File: config.mk
export PLATFORM = ihp-sg13g2
export DESIGN_NAME = serial_adder_ctrl
export DESIGN_NICKNAME = d
export VERILOG_FILES = /design/src/rtl/serial_adder_ctrl_pkg.sv /design/src/rtl/full_adder_ha.sv /design/src/rtl/half_adder.sv /design/src/rtl/serial_adder_ctrl.sv
export SDC_FILE = /design/constraint.sdc
export NUM_CORES = 1
export LEC_CHECK = 0
export BUFFER_PORTS_ARGS = -buffer_cell sg13g2_buf_2
export CAP_MARGIN = 40
export CORE_AREA = 18 18 81 84
export DETAILED_ROUTE_END_ITERATION = 7
export DIE_AREA = 0 0 99 102
export PLACE_DENSITY_LB_ADDON = 0.12
export SKIP_CTS_REPAIR_TIMING = 1
export SLEW_MARGIN = 20
export SYNTH_ARGS = -nofsm -noshare
export SYNTH_HDL_FRONTEND = slang
export SYNTH_SLANG_ARGS = --single-unit
File: constraint.sdc
create_clock -name clk -period 1.1 [get_ports clk]
set_input_delay 0.22 -clock clk [delete_from_list [all_inputs] [get_ports clk]]
set_output_delay 0.22 -clock clk [all_outputs]
set_load 0.1 [all_outputs]
File: src/rtl/serial_adder_ctrl_pkg.sv
// Shared types for the bit-serial adder controller.
// State encoding; 2'd3 is unused and falls back to IDLE.
package serial_adder_ctrl_pkg;

    typedef enum logic [1:0] {
        IDLE = 2'd0,
        RUN  = 2'd1,
        DONE = 2'd2
    } state_t;

endpackage

File: src/rtl/full_adder_ha.sv
// Combinational full-adder bit slice built from two half adders.
module full_adder_ha (
    input  logic a,
    input  logic b,
    input  logic cin,
    output logic sum,
    output logic cout
);

    logic s0;
    logic c0;
    logic c1;

    half_adder ha0 (
        .A (a),
        .B (b),
        .S (s0),
        .C (c0)
    );

    half_adder ha1 (
        .A (s0),
        .B (cin),
        .S (sum),
        .C (c1)
    );

    assign cout = c0 | c1;

endmodule

File: src/rtl/half_adder.sv
// Single-bit half adder: sum and carry of two input bits.
module half_adder (
    input  logic A,
    input  logic B,
    output logic S,
    output logic C
);

    assign S = A ^ B;
    assign C = A & B;

endmodule

File: src/rtl/serial_adder_ctrl.sv
// Bit-serial WIDTH-bit adder: one full-adder slice reused LSB first,
// carry held in a flop between cycles, WIDTH+1-bit result assembled in S.
module serial_adder_ctrl
    import serial_adder_ctrl_pkg::*;
#(
    parameter int WIDTH = 4
) (
    input  logic             clk,
    input  logic             rst,
    input  logic             start,
    input  logic [WIDTH-1:0] A,
    input  logic [WIDTH-1:0] B,
    output logic             busy,
    output logic             done,
    output logic [WIDTH:0]   S
);

    localparam int CNT_W = $clog2(WIDTH + 1);

    state_t             state;
    state_t             state_nx;
    logic               accept;
    logic [WIDTH-1:0]   a_sh;
    logic [WIDTH-1:0]   b_sh;
    logic               carry;
    logic [CNT_W-1:0]   cnt;
    logic               last;
    logic               sum_bit;
    logic               cout;
    logic [WIDTH-1:0]   s_low;

    full_adder_ha u_fa (
        .a    (a_sh[0]),
        .b    (b_sh[0]),
        .cin  (carry),
        .sum  (sum_bit),
        .cout (cout)
    );

    assign last = (cnt == CNT_W'(WIDTH - 1));

    always_ff @(posedge clk) begin
        if (rst) begin
            state <= IDLE;
        end else begin
            state <= state_nx;
        end
    end

    always_comb begin
        state_nx = state;
        accept   = 1'b0;
        case (state)
            IDLE: begin
                if (start) begin
                    state_nx = RUN;
                    accept   = 1'b1;
                end
            end
            RUN: begin
                if (last) begin
                    state_nx = DONE;
                end
            end
            DONE:    state_nx = IDLE;
            default: state_nx = IDLE;
        endcase
    end

    assign busy = (state == RUN) || (state == DONE);
    assign done = (state == DONE);

    // Sum bits enter at the top of the low field and drift down to bit 0.
    always_comb begin
        s_low            = S[WIDTH-1:0] >> 1;
        s_low[WIDTH-1]   = sum_bit;
    end

    always_ff @(posedge clk) begin
        if (rst) begin
            a_sh  <= '0;
            b_sh  <= '0;
            carry <= 1'b0;
            cnt   <= '0;
            S     <= '0;
        end else if (accept) begin
            a_sh  <= A;
            b_sh  <= B;
            carry <= 1'b0;
            cnt   <= '0;
            S     <= '0;
        end else if (state == RUN) begin
            a_sh         <= a_sh >> 1;
            b_sh         <= b_sh >> 1;
            carry        <= cout;
            cnt          <= cnt + CNT_W'(1);
            S[WIDTH-1:0] <= s_low;
            if (last) begin
                S[WIDTH] <= cout;
            end
        end
    end

endmodule

# Word level (Yosys, flattened, before mapping)
# Index checks and enable logic that the tools add are counted.
dict set report op_classes {
  n_addsub 1
  eq_ne 5
  muxes 9
  bitwise 5
  reduce_logical 6
}
# cell count
set ops {}
lappend ops {{$mux W4} 4}
lappend ops {{$mux W2} 2}
lappend ops {{$ne A2 B2 Y1 const B} 2}
lappend ops {{$pmux W2 S2} 1}
lappend ops {{$reduce_and A2 Y1} 2}
lappend ops {{$add A3 B1 Y3 const B} 1}
lappend ops {{$eq A3 B2 Y1 const B} 1}
lappend ops {{$and A1 B1 Y1} 2}
lappend ops {{$eq A2 B1 Y1 const B} 1}
lappend ops {{$eq A2 B2 Y1 const B} 1}
lappend ops {{$logic_not A2 Y1} 1}
lappend ops {{$mux W1} 2}
lappend ops {{$reduce_bool A2 Y1} 1}
lappend ops {{$reduce_or A2 Y1} 1}
lappend ops {{$xor A1 B1 Y1} 2}
lappend ops {{$logic_or A1 B1 Y1} 1}
lappend ops {{$or A1 B1 Y1} 1}
dict set report word_totals {
  ff_bits 19
  output_inout_bits 7
  wordCells 33
}

# Longest topological paths before layout
dict set report depth {
  ltp_word 3
  ltp_mapped 4
  mapped_depth_nobuf 4
}

# By module
# Synthesis repeated with hierarchy kept, for this count alone.
dict set report hier_totals {
  cells_unflattened 103
  hier_area_um2 1709.1
}
# mod n_inst cells_each area_per_inst_um2 seq_area_each_um2
set modules_own_cells {}
lappend modules_own_cells {serial_adder_ctrl 1 98 1652.8 930.8}
lappend modules_own_cells {half_adder 2 2 23.6 0.0}
lappend modules_own_cells {full_adder_ha 1 1 9.1 0.0}

# Least setup slack after synthesis
# Ideal clock, no wire load.
dict set report synth_path {
  path_type {register to output}
  start {register state[1]}
  end {output busy}
  arrival_time_ps 1345
  required_ps 880
  slack_ps -465
  path_stages_with_launch 3
  path_cell_list {dfrbpq_1 -> nor2b_1 -> nand2b_1}
}
dict set report synth_between {
  elab_chain_len 2
  word_cells_on_any_way 3
  classes_between {2 x eq/ne; 1 x reduce/logical}
}
# element line_no
set synth_lines {}
lappend synth_lines {{from (decl)} serial_adder_ctrl.sv:20} ;# state_t state;
lappend synth_lines {{from (signal assigned)} serial_adder_ctrl.sv:46} ;# state <= state_nx;
lappend synth_lines {{$eq A2 B2 Y1} -}
lappend synth_lines {{net done} serial_adder_ctrl.sv:14} ;# output logic done,
lappend synth_lines {{$logic_or A1 B1 Y1} serial_adder_ctrl.sv:70} ;# assign busy = (state == RUN) || (state == DONE);
lappend synth_lines {{to (decl)} serial_adder_ctrl.sv:13} ;# output logic busy,
# The timed path passes the listed nets, and every way through them passes these cells.

# Worst setup path after layout
dict set report layout_path {
  start {register state[1]}
  end {output busy}
}
dict set report layout_between {
  elab_chain_len 2
  word_cells_on_any_way 3
  classes_between {2 x eq/ne; 1 x reduce/logical}
}
# element line_no
set layout_lines {}
lappend layout_lines {{$eq A2 B1 Y1 or $eq A2 B2 Y1 (tied branches)} serial_adder_ctrl.sv:70}
lappend layout_lines {{$logic_or A1 B1 Y1 (*)} serial_adder_ctrl.sv:70}
# Every way passes the cells marked *; elsewhere a longest branch is shown, timed or not.

==> results.cfg <==
[placement]
dp_hpwl_um = 2210
globalplace.congestion = 0.472
dp_cells = 132
numPortBuffers = 17
dp_slack_ns = 0.142

[die]
die_h_um = 102
initial_core_util = 0.405
placementRows = 17
die_x_um = 99
boundaryPins = 18
dieArea_sq_um = 10100
core_sq_um = 4010
nWellTaps = 0

[clock_network]
clockBufferDepth = 2
path_clk_slew_ns = 0.06
clock_sinks = 19
cts-root-buf = buf_2
cts_buffers = 5
htree_levels = 2
cts_tree = built
clk_latency_ns = 0.19

[power]
clkPwrFrac = 0.179
p_leak_nw = 132
p_seq_frac = 0.730
p_sw_w = 0.000236
powerDensity_nw_per_um2 = 669
sw_frac_of_total = 0.177
power_frac_comb = 0.091
internal-power_w = 0.00110
vdd_drop_max_uv = 6150

[timing]
min_period_ns = 1.01
timing.final.crit_share = 0.920
clock.fmax_mhz = 988
worst_pin_slew_ns = 0.233
timing.max_slew.rel_slack = 0.907
final-max-slew-violation-count = 0
setup_tns_ns = 0
hold_slack_ns = 0.184
skew_ns = 0.00332
setup_viol = 0
hold_viol_final = 0
rsz0062_at_grt = false
drv_fanout = 0
setup_ws_ns = 0.0883

[yosys]
synth_area_sq_um = 1630
yosysWarnings = 1
syn_inst = 93
synth.yosys.seq_area_share = 0.573
ys_types = 22
ys_ff_latch = 19
syn_area_per_cell_sq_um = 17.5

[final_layout]
final_common_cell = buf_2
n_antenna_cell = 0
areaGrowthSynthToFinish_pct = 23.1
nNetsFinal = 150
final_util = 0.499
nFillCells = 244
drive_gt1_frac = 0.210
final_cells = 138
mostFrequentLayoutCells = buf_2, tiehi, dfrbpq_1

[critical_path]
crit_fanout = 7
worstPathRequired_ns = 0.88
slowest_delay_ns = 0.21
reg2reg_to = a_sh[3]
path_cells = nand2b_2 > nand2b_1 > buf_4
critical-path-slowest-cell = dfrbpq_2
cp-start-kind = flip-flop
worstSetupPathType = flip-flop to output port
critical_path_arrival_ns = 0.79
reg2regPathDepth = 5
ff2ff_setup_slack_ns = 0.12
crit_path_end_kind = output port
reg2reg_from = state[0]

[global_route]
grt.total_usage = 0.0440
gr-total-overflow = 0
antenna_found_initial = 0
grt_pass1_vias = 770
grt_max_degree = 8
grt_pass1_wl_um = 4590

[detailed_routing]
drcViolationCount = 0
dr.pass1.iters = 4
drtIter0Drc = 56
route.metal3.wl_um = 1170
routed_via_density = 5.43
drt-metal2-wl_um = 1570
wl_um = 2780
wire_per_inst_um = 20.1
postRouteAntennaNets = 0
wl_metal4_um = 35
top_layer = Metal4
vias = 749

[min_path]
hold_path_depth = 2
hold_path.class = input pin to flip-flop
hold_path_end = b_sh[1]
hp-start = rst

[job]
maxCapViolCount = 0

[status]
status = finished, final reports clean
synth_stat cells, drive strengths merged:
cell type | number | area [sq um]
a21o | 1 | 12.7
a21oi | 14 | 127
a221oi | 3 | 43.5
a22oi | 3 | 32.5
and2 | 4 | 36.3
buf | 3 | 23.6
dfrbpq | 19 | 931
nand2 | 15 | 112
nand2b | 4 | 47.2
nand3 | 5 | 45.4
nor2 | 7 | 50.8
nor2b | 2 | 21.8
nor3 | 3 | 27.2
o21ai | 4 | 36.3
or3 | 1 | 12.7
tiehi | 1 | 7.26
xnor2 | 3 | 43.5
xor2 | 1 | 14.5
sequential cells by signal, summed over array words and instances (netlist names):
signal  cells
S           5
a_sh        4
b_sh        4
carry       1
cnt         3
state       2
power groups by stage:
stage / registers (W) / logic (W) / clock network (W)
after floorplan: 0.000994 / 0.0000776 / 0
after global placement: 0.000992 / 0.000118 / 0
after detailed placement: 0.000993 / 0.000120 / 0
after CTS: 0.000977 / 0.000120 / 0.000252
after global routing: 0.000977 / 0.000136 / 0.000286
final: 0.000977 / 0.000122 / 0.000239
how the worst max path moves through the flow:
| stage | startpoint | to | slack, ns | cells past startpoint |
|---|---|---|---|---|
| floorplan | state[1] | busy | -0.12 | 2 |
| global placement | state[0] | b_sh[1] | 0.18 | 5 |
| detailed placement | state[0] | a_sh[3] | 0.14 | 5 |
| CTS | state[1] | busy | 0.03 | 3 |
| global route | state[1] | busy | 0.01 | 3 |
| finish | state[1] | busy | 0.09 | 3 |
critical path: cells and delay by family, from the launching register on:
family / cells / cell delay (ns)
buffers and inverters: 1 / 0.17
DFF: 1 / 0.21
and+or+nand+nor: 2 / 0.22
cells by family after synthesis:
group | share of synthesized area
other | 0.00446
xor gates and xnor gates | 0.0357
buffers and inverters | 0.0145
and+or+nand+nor | 0.218
AOI/OAI and AO/OA | 0.155
DFF | 0.573
layout make-up:
class,instances,area (sq um),area share
Clock inverter,1,5.44,0.00272
Tie cell,19,138,0.0689
Timing Repair Buffer,24,212,0.106
Clock buffer,5,45.4,0.0227
Sequential cell,19,933,0.466
Multi-Input combinational cell,70,668,0.334
per-stage QoR:
| step | power, W | area, sq um |
|---|---|---|
| 3_3_place_gp | 0.00111 | 1950 |
| 4_1_cts | 0.00135 | 2000 |
| 3_5_place_dp | 0.00111 | 1950 |
| 5_1_grt | 0.00140 | 2000 |
| 6_report | 0.00134 | 2000 |
| 2_1_floorplan | 0.00107 | 1760 |
per-layer routing:
metal / vias to the layer above / GRT usage
Metal2: 325 / 0.114
Metal5: - / 0
Metal1: 411 / -
Metal4: 0 / 0
Metal3: 13 / 0.0669
(Power assumes the default switching activity.)
